==> src/rtl/cacheline_adaptor.sv <==
// Bridges a 256-bit cache line port to a 64-bit, 4-beat burst memory port.
// Handles reads, writes, memory wait states and memory error aborts.
module cacheline_adaptor (
    input  logic         clk,
    input  logic         rst_n,
    input  logic         read_i,
    input  logic         write_i,
    input  logic [31:0]  address_i,
    input  logic [255:0] line_i,
    output logic [255:0] line_o,
    output logic         resp_o,
    output logic         error_o,
    output logic [31:0]  address_o,
    output logic         read_o,
    output logic         write_o,
    output logic [63:0]  burst_o,
    input  logic [63:0]  burst_i,
    input  logic         resp_i,
    input  logic         error_i
);

    typedef enum logic [2:0] {
        ST_IDLE,
        ST_RBURST,
        ST_WBURST,
        ST_DONE,
        ST_ERR
    } state_t;

    state_t         r_state;
    state_t         w_next;
    logic [1:0]     r_cnt;
    logic [31:0]    r_addr;
    logic [255:0]   r_wline;
    logic [255:0]   r_line_o;
    logic [63:0]    r_stage [4];
    logic           w_beat_ok;
    logic           w_last;
    logic [7:0]     w_wbeat_lsb;

    // A beat only counts when acknowledged without an error on the same cycle.
    assign w_beat_ok   = resp_i && !error_i;
    assign w_last      = w_beat_ok && (r_cnt == 2'd3);
    assign w_wbeat_lsb = {r_cnt, 6'd0};

    // NOTE: every output of a combinational block gets a default first so no latch is inferred.
    always_comb begin
        w_next = r_state;
        case (r_state)
            ST_IDLE: begin
                if (read_i) begin
                    w_next = ST_RBURST;
                end else if (write_i) begin
                    w_next = ST_WBURST;
                end
            end
            ST_RBURST, ST_WBURST: begin
                if (error_i) begin
                    w_next = ST_ERR;
                end else if (w_last) begin
                    w_next = ST_DONE;
                end
            end
            ST_DONE, ST_ERR: w_next = ST_IDLE;
            default:         w_next = ST_IDLE;
        endcase
    end

    // NOTE: sequential state uses non-blocking assignments so all flops update together.
    always_ff @(posedge clk or negedge rst_n) begin
        if (!rst_n) begin
            r_state  <= ST_IDLE;
            r_cnt    <= 2'd0;
            r_addr   <= 32'd0;
            r_wline  <= 256'd0;
            r_line_o <= 256'd0;
        end else begin
            r_state <= w_next;
            case (r_state)
                ST_IDLE: begin
                    r_cnt <= 2'd0;
                    if (read_i || write_i) begin
                        r_addr <= address_i;
                    end
                    if (!read_i && write_i) begin
                        r_wline <= line_i;
                    end
                end
                ST_RBURST: begin
                    if (w_beat_ok) begin
                        r_cnt <= r_cnt + 2'd1;
                    end
                    // The final beat goes straight into line_o alongside the staged ones.
                    if (w_last) begin
                        r_line_o <= {burst_i, r_stage[2], r_stage[1], r_stage[0]};
                    end
                end
                ST_WBURST: begin
                    if (w_beat_ok) begin
                        r_cnt <= r_cnt + 2'd1;
                    end
                end
                default: ;
            endcase
        end
    end

    // NOTE: staging storage is not reset; every slot is rewritten before line_o consumes it.
    always_ff @(posedge clk) begin
        if (r_state == ST_RBURST && w_beat_ok) begin
            r_stage[r_cnt] <= burst_i;
        end
    end

    assign read_o    = (r_state == ST_RBURST);
    assign write_o   = (r_state == ST_WBURST);
    assign resp_o    = (r_state == ST_DONE) || (r_state == ST_ERR);
    assign error_o   = (r_state == ST_ERR);
    assign address_o = {r_addr[31:5], 5'd0};
    assign burst_o   = write_o ? r_wline[w_wbeat_lsb +: 64] : 64'd0;
    assign line_o    = r_line_o;

endmodule
==> config.mk <==
export PLATFORM = asap7
export DESIGN_NAME = cacheline_adaptor
export DESIGN_NICKNAME = d
export VERILOG_FILES = /design/src/rtl/cacheline_adaptor.sv
export SDC_FILE = /design/constraint.sdc
export NUM_CORES = 1
export LEC_CHECK = 0
export ABC_AREA = 1
export BUFFER_PORTS_ARGS = -buffer_cell BUFx2_ASAP7_75t_R
export CAP_MARGIN = 10
export CORE_ASPECT_RATIO = 1.75
export CORE_MARGIN = 2
export CORE_UTILIZATION = 25
export CORNER = WC
export CTS_CLUSTER_SIZE = 14
export DETAILED_ROUTE_END_ITERATION = 10
export GPL_ROUTABILITY_DRIVEN = 0
export SLEW_MARGIN = 5
export SYNTH_ARGS = -nofsm -noshare
export SYNTH_HDL_FRONTEND = slang
export SYNTH_SLANG_ARGS = --single-unit
==> constraint.sdc <==
# times in ps, capacitances in fF
create_clock -name clk -period 760 [get_ports clk]
set_input_delay 152 -clock clk [delete_from_list [all_inputs] [get_ports clk]]
set_output_delay 152 -clock clk [all_outputs]
set_load 2 [all_outputs]
# Yosys cells after proc, flatten, opt, wreduce, memory -nomap -nowiden
# Memories as Yosys holds them, arrays and structs flattened. A register that Yosys moved wholly into a read port is not among the register bits.
# Cells that the tools add are included.
[word_totals]
wordCells = 45
output_inout_bits = 356
input_bits = 358
regBits = 549
n_memories = 1
ramBits = 256
[memory_table]
columns = ["name", "words", "width", "read_ports", "rd_clocked_by_memory_dff", "write_ports", "line", "rtl"]
rows = [
  ["r_stage", 4, 64, 3, 3, 1, "36", "logic [63:0] r_stage [4];"],
]
[op_classes]
add_sub_neg = 1
n_shift = 1
n_reduce_logical = 19
muxes = 10
n_eq_ne = 8
[ops]
columns = ["cell", "count"]
rows = [
  ["variable part select 256 x 9 -> 64 bit", 1],
  ["2-to-1 mux 64 bit", 1],
  ["2-to-1 mux 3 bit", 4],
  ["AND reduction 2 bit", 5],
  ["== test 3 x 2 -> 1 bit, second input constant", 2],
  ["one-hot mux 3 bit (2 select lines)", 1],
  ["logical NOT 1 bit", 5],
  ["logical AND 1 bit", 4],
  ["one-hot mux 2 bit (2 select lines)", 1],
  ["== test 3 x 1 -> 1 bit, second input constant", 1],
  ["== test 3 bit, second input constant", 1],
  ["logical NOT 3 bit", 1],
  ["!= test 3 x 1 -> 1 bit, second input constant", 1],
  ["!= test 3 bit, second input constant", 1],
  ["adder 2 x 1 -> 2 bit, second input constant", 1],
  ["== test 2 bit, second input constant", 1],
  ["logical OR 1 bit", 2],
  ["2-to-1 mux 1 bit", 2],
  ["2-to-1 mux 2 bit", 1],
  ["!= test 2 x 1 -> 1 bit, second input constant", 1],
  ["nonzero test 2 bit", 1],
  ["OR reduction 2 bit", 1],
]

# Longest topological paths before layout
# Gate-level depths: netlist of run 1.
[depth]
word_depth = 6
depth_mapped = 10
ltp_nobuf = 7

# Worst setup path before layout of run 1
# OpenSTA, ideal clock, no wires.
[synth_timing]
path_kind = "register -> output"
start = "reg r_cnt[0]"
end = "out burst_o[43]"
required_ps = 608.0
arrival_time_ps = 365.9
path_stages_with_launch = 8
slack_ps = 242.1
path_buffers = 2
path_cell_list = "DFFASRHQNx1 -> INVx1 -> AND2x2 -> INVx1 -> BUFx2 -> BUFx2 -> OAI22x1 -> OA21x2"
[synth_via]
elab_chain_cells = 2
[synth_rtl]
columns = ["element", "line", "rtl"]
rows = [
  ["from (decl)", "32", "logic [1:0] r_cnt;"],
  ["from (signal assigned)", "91", "r_cnt <= r_cnt + 2'd1;"],
  ["from (signal assigned)", "100", "r_cnt <= r_cnt + 2'd1;"],
  ["variable part select 256 x 9 -> 64 bit", "120", "assign burst_o = write_o ? r_wline[w_wbeat_lsb +: 64] : 64'd0;"],
  ["2-to-1 mux 64 bit", "120", ""],
  ["to (decl)", "16", "output logic [63:0] burst_o,"],
]
# No other way between the ends.

# Worst setup path after layout of run 1
[layout_timing]
start = "reg r_cnt[1]"
end = "out burst_o[29]"
# The elaborated chain is that of the path after synthesis.

==> metrics.md, run 1 <==
| Metric | Value |
|---|---|
| Remaining Overflow, GRT | 0 |
| N_diodes | 0 |
| Status | finished, final reports clean |
| Synth Register Bits | 736 |
| Total power | 0.003779 W |
| DIE AREA | 2356 µm² |
| Worst vdd ir | 2214 µV |
| Initial Util | 25.24% |
| Clk pin slew, worst setup/hold paths | 20 ps |
| Layout Skew | 17.75 ps |
| Yosys warnings | 1 |
| Crit path to | burst_o[29] |
| Crit Path Max Fanout | 21 |
| # clock sinks | 736 |
| Worst Setup SP | r_cnt[1]$_DFFE_PN0P_ |
| Final Net Count | 4870 |
| Cells after Synth | 3352 |
| Iter 0 DRT Violations | 683 |
| RSZ-0062 raised after global routing | no |
| Cell Rows | 216 |
| Max-cap viol count | 0 |
| # DRC | 0 |
| Port bufs | 703 |
| R2R cell count | 8 |
| Die Wd | 37.56 µm |
| Final TNS setup | 0 ps |
| H-tree depth | 2 |
| Layout cell share with drive strength beyond 1 | 22.63% |
| Skew-Pair Late Insertion Delay | 134 ps |
| Routed WL | 13810 µm |
| Worst setup SP type | register |
| Layout area overhead | 21.12% |
| CP Capture Type | primary output |
| HP Class | in -> async |
| P per Cell Area | 6331 nW/µm² |
| Post-layout min period | 718.8 ps |
| Worst EP arrival | 567 ps |
| Endpoints failing hold | 0 |
| Final HPWL DP | 10350 µm |
| CTS tree | done |
| Vias per Instance | 6.588 |
| Mean Syn Cell Area | 0.1470 µm² |
| Synth top area cells | DFFASRHQNx1, DFFHQNx1, AO21x1 |
| Flop2flop setup slack | 155 ps |
| Worst slew margin | 21.68% |
| Vias in the first global route | 29946 |
| Count of final setup violators | 0 |
| Reg2reg start | r_state[0]$_DFFE_PN0P_ |
| Antenna violation net count after detailed routing | 0 |
| Synth cell count leaders | DFFASRHQNx1, INVx1, AO21x1 |
| Largest net degree at the start of global routing | 87 |
| P_leak | 6345 nW |
| Main synth FF type | DFFASRHQNx1 |
| CP Class | reg -> out |
| Most numerous cell in the Yosys netlist | DFFASRHQNx1 |
| Routed WL per cell | 2.706 µm |
| Post-synthesis sequential area ratio | 53.21% |
| Via count | 33611 |
| Slew @ Worst Pin | 250.6 ps |
| RR Endpoint | r_stage[1][42]$_DFFE_PP_ |
| Final period util | 94.58% |
| Fill count | 8852 |
| DRT Pass-1 Iters | 4 |
| CTS hold repair buffers | 0 |
| # IOs | 714 |
| GR Util All Layers | 6.826% |
| First-pass GRT wire length | 19820 µm |
| Ys async rst share | 73.91% |
| CORE AREA | 1953 µm² |
| TritonCTS Buffers | 58 |
| Netlist cell types | 30 |
| Slew Viols, Final | 0 |
| Die height | 62.73 µm |
| WP data required | 608 ps |
| Root Driver | BUFx16f |
| Post-synth top area share | 41.85% |
| Yosys top cell by area | DFFASRHQNx1 |
| Max Clk Rate | 1391 MHz |
| Clk buf depth | 3 |
| Mapped cell area | 492.7 µm² |
==> power breakdown <==
group | total (W) | switching [W] | internal (W)
clock network | 0.000979 | 0.000341 | 0.000637
logic | 0.00120 | 0.000677 | 0.000517
registers | 0.00160 | 0.000245 | 0.00136
total | 0.00378 | 0.00126 | 0.00251
==> worst max-delay path: stages (launching register included) <==
cell	delay, ps
DFFASRHQNx1	126
AND2x4	64
INVx6	45
BUFx5	74
OAI22x1	28
OA21x2	43
BUFx2	35
==> flip-flops by register name, summed over array words and instances, names as in the netlist <==
| register | flops |
|---|---|
| line_o | 256 |
| r_addr | 27 |
| r_cnt | 2 |
| r_stage | 192 |
| r_state | 3 |
| r_wline | 256 |
==> metrics by stage <==
| stage | std cells | utilization [%] | cell area [µm²] | hold WS (ps) | setup slack, ps |
|---|---|---|---|---|---|
| 3_3_place_gp | 4993 | 29.04 | 567.0 | 81.76 | 123.6 |
| 5_1_grt | 5102 | 30.57 | 596.8 | 30.22 | 11.72 |
| 3_5_place_dp | 4993 | 29.04 | 567.0 | 82.60 | 116.7 |
| 2_1_floorplan | 3899 | - | 516.7 | 79.15 | 242.1 |
| 4_1_cts | 5102 | 30.56 | 596.7 | 13.92 | 3.396 |
| 6_report | 5102 | 30.57 | 596.8 | 39.13 | 41.16 |
==> worst min-delay path by stage <==
| stage | startpoint | to | slack (ps) | cells after the start |
|---|---|---|---|---|
| after floorplan | r_wline[128]$_DFFE_PN0P_ | r_wline[128]$_DFFE_PN0P_ | 79 | 1 |
| after detailed placement | r_wline[215]$_DFFE_PN0P_ | r_wline[215]$_DFFE_PN0P_ | 83 | 1 |
| final | rst_n | line_o[146]$_DFFE_PN0P_ | 39 | 1 |
| after CTS | line_i[172] | r_wline[172]$_DFFE_PN0P_ | 14 | 3 |
| after global placement | r_wline[141]$_DFFE_PN0P_ | r_wline[141]$_DFFE_PN0P_ | 82 | 1 |
| after global routing | address_i[17] | r_addr[17]$_DFFE_PN0P_ | 30 | 2 |
==> cell type report <==
| class | count | area [µm²] | area share [%] |
|---|---|---|---|
| Clock inverter | 3 | 0.9185 | 0.1539 |
| Sequential cell | 736 | 262.2 | 43.93 |
| Clock buffer | 106 | 28.29 | 4.739 |
| Tie cell | 549 | 24.01 | 4.023 |
| Tap cell | 541 | 15.78 | 2.643 |
| Timing Repair Buffer | 796 | 60.58 | 10.15 |
| Multi-Input combinational cell | 1881 | 183.1 | 30.67 |
| Inverter | 490 | 22.00 | 3.686 |
==> per-layer routing <==
layer / track usage, % / up-vias / part of all wire [%] / wire (µm)
M7: 0 / - / 0 / 0
M6: 0 / 0 / 0.072 / 10
M5: 1.349 / 4 / 2.7 / 368
M4: 4.364 / 231 / 16 / 2226
M3: 12.30 / 2100 / 43 / 5925
M2: 15.78 / 18878 / 38 / 5276
M1: - / 12398 / - / -
==> placed cells by master (no fill, tap or decap), types with 3 or more instances in the layout <==
master       instances
BUFx2              791
TIEHIx1            544
NAND2x2             43
BUFx3               14
BUFx24              53
DFFHQNx1           192
AOI21x1              5
NAND2x1            408
AO22x1              64
INVx1              482
OAI22x1             64
BUFx16f              5
BUFx5               18
AND3x1               3
DFFASRHQNx1        544
AND2x4               4
TIELOx1              5
OA21x2              66
NOR2x1             289
AO21x1             476
BUFx6f              20
OAI21x1            260
OR3x1              192
==> kinds of logic after synthesis <==
group | after synthesis | synth area share, %
flops | 736 | 53.21
other cells | 2 | 0.01775
compound gates | 935 | 19.69
buf+inv | 733 | 9.670
simple gates | 946 | 17.41
==> repair_timing <==
item                       CTS  global route
resized for setup            9             4
pin swaps                    0             0
setup buffers                0             0
hold endpoints to repair     0             0
gates cloned                 0             0
setup endpoints to repair   54            23
Note: power is estimated with default switching activity, not from simulation.
==> run 2: changes to the inputs <==
--- a/config.mk
+++ b/config.mk
@@ -5,7 +5,7 @@
 export SDC_FILE = /design/constraint.sdc
 export NUM_CORES = 1
 export LEC_CHECK = 0
-export ABC_AREA = 1
+export ABC_AREA = 0
 export BUFFER_PORTS_ARGS = -buffer_cell BUFx2_ASAP7_75t_R
 export CAP_MARGIN = 10
 export CORE_ASPECT_RATIO = 1.75
==> run 2 against run 1 <==
  * Final area shrank 1.5%
  * Synthesized cell count down 3.3%
  * Area after synthesis down 2.4%
  * Die area decreased by 2.2%
  * Non-clock buffer count is 8 higher
  * Fmax is 0.55% higher
  * Sequential cell count did not move
  * Via count is 0.30% higher
  * Cell count fell by 2.5%
  * Count of clock-buffer cells in the layout is 2 lower
  * Highest routed layer unchanged
==> metrics.md, run 2 <==
| Metric | Value |
|---|---|
| Slew Viols, Final | 0 (unchanged) |
| P_leak | 6107 nW (-3.7%) |
| GR Util All Layers | 7.473% (+0.65 points) |
| Post-synth top area share | 42.87% (+1.0 points) |
| Skew-Pair Late Insertion Delay | 131 ps (-3 ps) |
| Die height | 62.02 µm (-1.1%) |
| Critical path depth | 4 (-2) |
| Hold WS | 36.44 ps (-2.691 ps) |
| # IOs | 714 (unchanged) |
| Leading cell type in the layout, fill and taps excluded | BUFx2 |
| Vias per Instance | 6.778 (+2.9%) |
| Placement Setup Slack | 113.8 ps (-2.956 ps) |
| Status | finished, final reports clean |
| Slew @ Worst Pin | 286.3 ps (+35.72 ps) |
| Crit path cell chain | BUFx5 -> OA211x2 -> OA21x2 -> BUFx2 |
| Critical path's top delay family | compound AO/OA/AOI/OAI gates |
| CORE AREA | 1913 µm² (-2.0%) |
| Setup bufs post-CTS | 2 (+2) |
| Endpoints failing hold | 0 (unchanged) |
| Post-synthesis sequential area ratio | 54.52% (+1.3 points) |
| Commonest cells after routing, fill and taps aside | BUFx2, DFFASRHQNx1, TIEHIx1, AO21x1, INVx1 |
| Total power | 0.003805 W (+0.70%) |
| Reg2reg start | r_cnt[1]$_DFFE_PN0P_ |
| Final HPWL DP | 11430 µm (+10%) |
| Initial Util | 25.15% (-0.088 points) |
| Max-cap viol count | 0 (unchanged) |
| R2R cell count | 5 (-3) |
| Mapped cell area | 481.0 µm² (-2.4%) |
| Most numerous cell in the Yosys netlist | DFFASRHQNx1 |
| Worst path max stage delay | 125 ps (about the same) |
| Routed WL | 14750 µm (+6.8%) |
| HP Class | in -> async |
| Crit Path Max Fanout | 68 (+220%) |
| # DRC | 0 (unchanged) |
| Yosys top cell by area | DFFASRHQNx1 |
| Netlist cell types | 32 (+6.7%) |
| Cell Rows | 214 (-0.93%) |
| Worst vdd ir | 2198 µV (-0.69%) |
| Fill count | 8469 (-4.3%) |
| CP Class | reg -> out |
| H-tree depth | 2 (unchanged) |
| Fin worst setup slack | 45.11 ps (+3.952 ps) |
| CTS tree | done |
| Synth cell count leaders | DFFASRHQNx1, AO21x1, INVx1 |
| Mean Syn Cell Area | 0.1485 µm² (+0.99%) |
| Ys async rst share | 73.91% (unchanged) |
| Layout area overhead | 22.28% |
| RSZ-0062 raised after global routing | no |
| # clock sinks | 736 (unchanged) |
| RR Endpoint | line_o[194]$_DFFE_PN0P_ |
| Count of final setup violators | 0 (unchanged) |
| Clk pin slew, worst setup/hold paths | 19 ps (about the same) |
| Post-layout min period | 714.9 ps (-3.952 ps) |
| Layout Skew | 14.02 ps (-3.733 ps) |
| N_diodes | 0 (unchanged) |
| Cells after Synth | 3240 (-3.3%) |
| Worst Setup SP | r_cnt[1]$_DFFE_PN0P_ |
| DRT Pass-1 Iters | 4 (unchanged) |
| Root Driver | BUFx16f |
| Port bufs | 703 (unchanged) |
| Main synth FF type | DFFASRHQNx1 |
| CP Capture Type | primary output |
| Largest net degree at the start of global routing | 106 (+22%) |
| Worst slew margin | 10.52% (-11 points) |
| Max Clk Rate | 1399 MHz (+0.55%) |
| Final TNS setup | 0 ps (unchanged) |
| DIE AREA | 2305 µm² (-2.2%) |
| Flop2flop setup slack | 159 ps (+4 ps) |
| Synth Register Bits | 736 (unchanged) |
| Remaining Overflow, GRT | 0 (unchanged) |
| Die Wd | 37.16 µm (-1.1%) |
| Clk buf depth | 3 (unchanged) |
| Iter 0 DRT Violations | 774 (+13%) |
| Synth top area cells | DFFASRHQNx1, DFFHQNx1, AO21x1 |
| Via count | 33713 (+0.30%) |
| Cell count after placement | 4864 (-2.6%) |
| Routed WL per cell | 2.964 µm (+9.5%) |
| Antenna violation net count after detailed routing | 0 (unchanged) |
| Worst setup SP type | register |
| Critical path's slowest cell | OA211x2 |
| TritonCTS Buffers | 59 (+1.7%) |
| Finished Layout Cells | 4974 (-2.5%) |
| Layout cell share with drive strength beyond 1 | 27.35% (+4.7 points) |
| Worst EP arrival | 563 ps (-4 ps) |
| P per Cell Area | 6470 nW/µm² (+2.2%) |
| Yosys warnings | 1 (unchanged) |
| Final period util | 94.06% (-0.52 points) |
| WP data required | 608 ps (about the same) |
| Buffers & Inverters on Critical Path | 2 (-1) |
| Final Net Count | 4749 (-2.5%) |
| Post-CTS sizing | 0 (-9) |
| Vias in the first global route | 29559 (-1.3%) |
| CTS hold repair buffers | 0 (unchanged) |
| First-pass GRT wire length | 20890 µm (+5.4%) |
| Crit path to | burst_o[25] |
==> run 2: cell types whose count changed after synthesis, moves of 70 or more <==
cell and delta:
AND3x1 +258, OR3x1 -188, NAND2x1 -210, OA211x2 +129, OAI21x1 -259, AOI21x1 +315
INVx1 -70
==> run 2: kinds of logic (layout without fill, tap and decap cells) <==
family                 after synthesis  after routing  share of synthesized area (%)
AND/OR/NAND/NOR                    764            764                          14.00
buffers and inverters              679           1330                          8.961
AO/OA/AOI/OAI                     1058           1058                          22.47
other                                2            549                        0.01819
XOR/XNOR                             1              1                        0.03334
flip-flops                         736            736                          54.52
==> run 2: worst min-delay path by stage <==
stage / from / endpoint / slack (ps) / depth (start not counted)
floorplan: line_o[0]$_DFFE_PN0P_ / line_o[0]$_DFFE_PN0P_ / 81 / 1
global placement: line_o[17]$_DFFE_PN0P_ / line_o[17]$_DFFE_PN0P_ / 83 / 1
detailed placement: line_o[155]$_DFFE_PN0P_ / line_o[155]$_DFFE_PN0P_ / 84 / 1
CTS: line_i[83] / r_wline[83]$_DFFE_PN0P_ / 23 / 2
global route: rst_n / line_o[195]$_DFFE_PN0P_ / 29 / 1
finish: rst_n / line_o[188]$_DFFE_PN0P_ / 36 / 1
==> run 2: worst reg2reg max path: stages, from the launching register on <==
cell and delay, ps:
DFFASRHQNx1 92, BUFx5 75, NOR2x1 119, NAND2x2 90, BUFx5 108, AO21x1 81
==> run 2: power breakdown <==
group	switching [W]	leakage [nW]	internal, W
logic	0.000623	3450	0.000626
clock network	0.000347	642	0.000659
registers	0.000219	2010	0.00132
total	0.00119	6110	0.00261
==> run 2: layout make-up <==
| class | count | area (µm²) | area share (%) |
|---|---|---|---|
| flip-flops and latches | 736 | 262.2 | 44.58 |
| multi-input cells | 1823 | 175.8 | 29.88 |
| repair buffers | 804 | 61.54 | 10.46 |
| clock buffers | 104 | 29.00 | 4.931 |
| tie cells | 549 | 24.01 | 4.083 |
| inverters | 418 | 18.33 | 3.116 |
| well taps | 536 | 15.63 | 2.657 |
| clock inverters | 4 | 1.662 | 0.2826 |
==> run 2: routing by layer <==
metal  global-route usage, %  wire [µm]  vias up
M3                     14.58       6840     2239
M2                     15.97       5195    18991
M5                     1.108        272        8
M4                     5.022       2413      167
M1                         -          -    12308
M6                         0         23        0
M7                         0          0        -
==> run 2: per-stage QoR <==
| step | utilization [%] | cell area, µm² |
|---|---|---|
| CTS | 30.75 | 588.1 |
| detailed placement | 29.14 | 557.2 |
| finish | 30.75 | 588.1 |
| global route | 30.75 | 588.1 |
| global placement | 29.14 | 557.2 |
| floorplan | - | 504.9 |
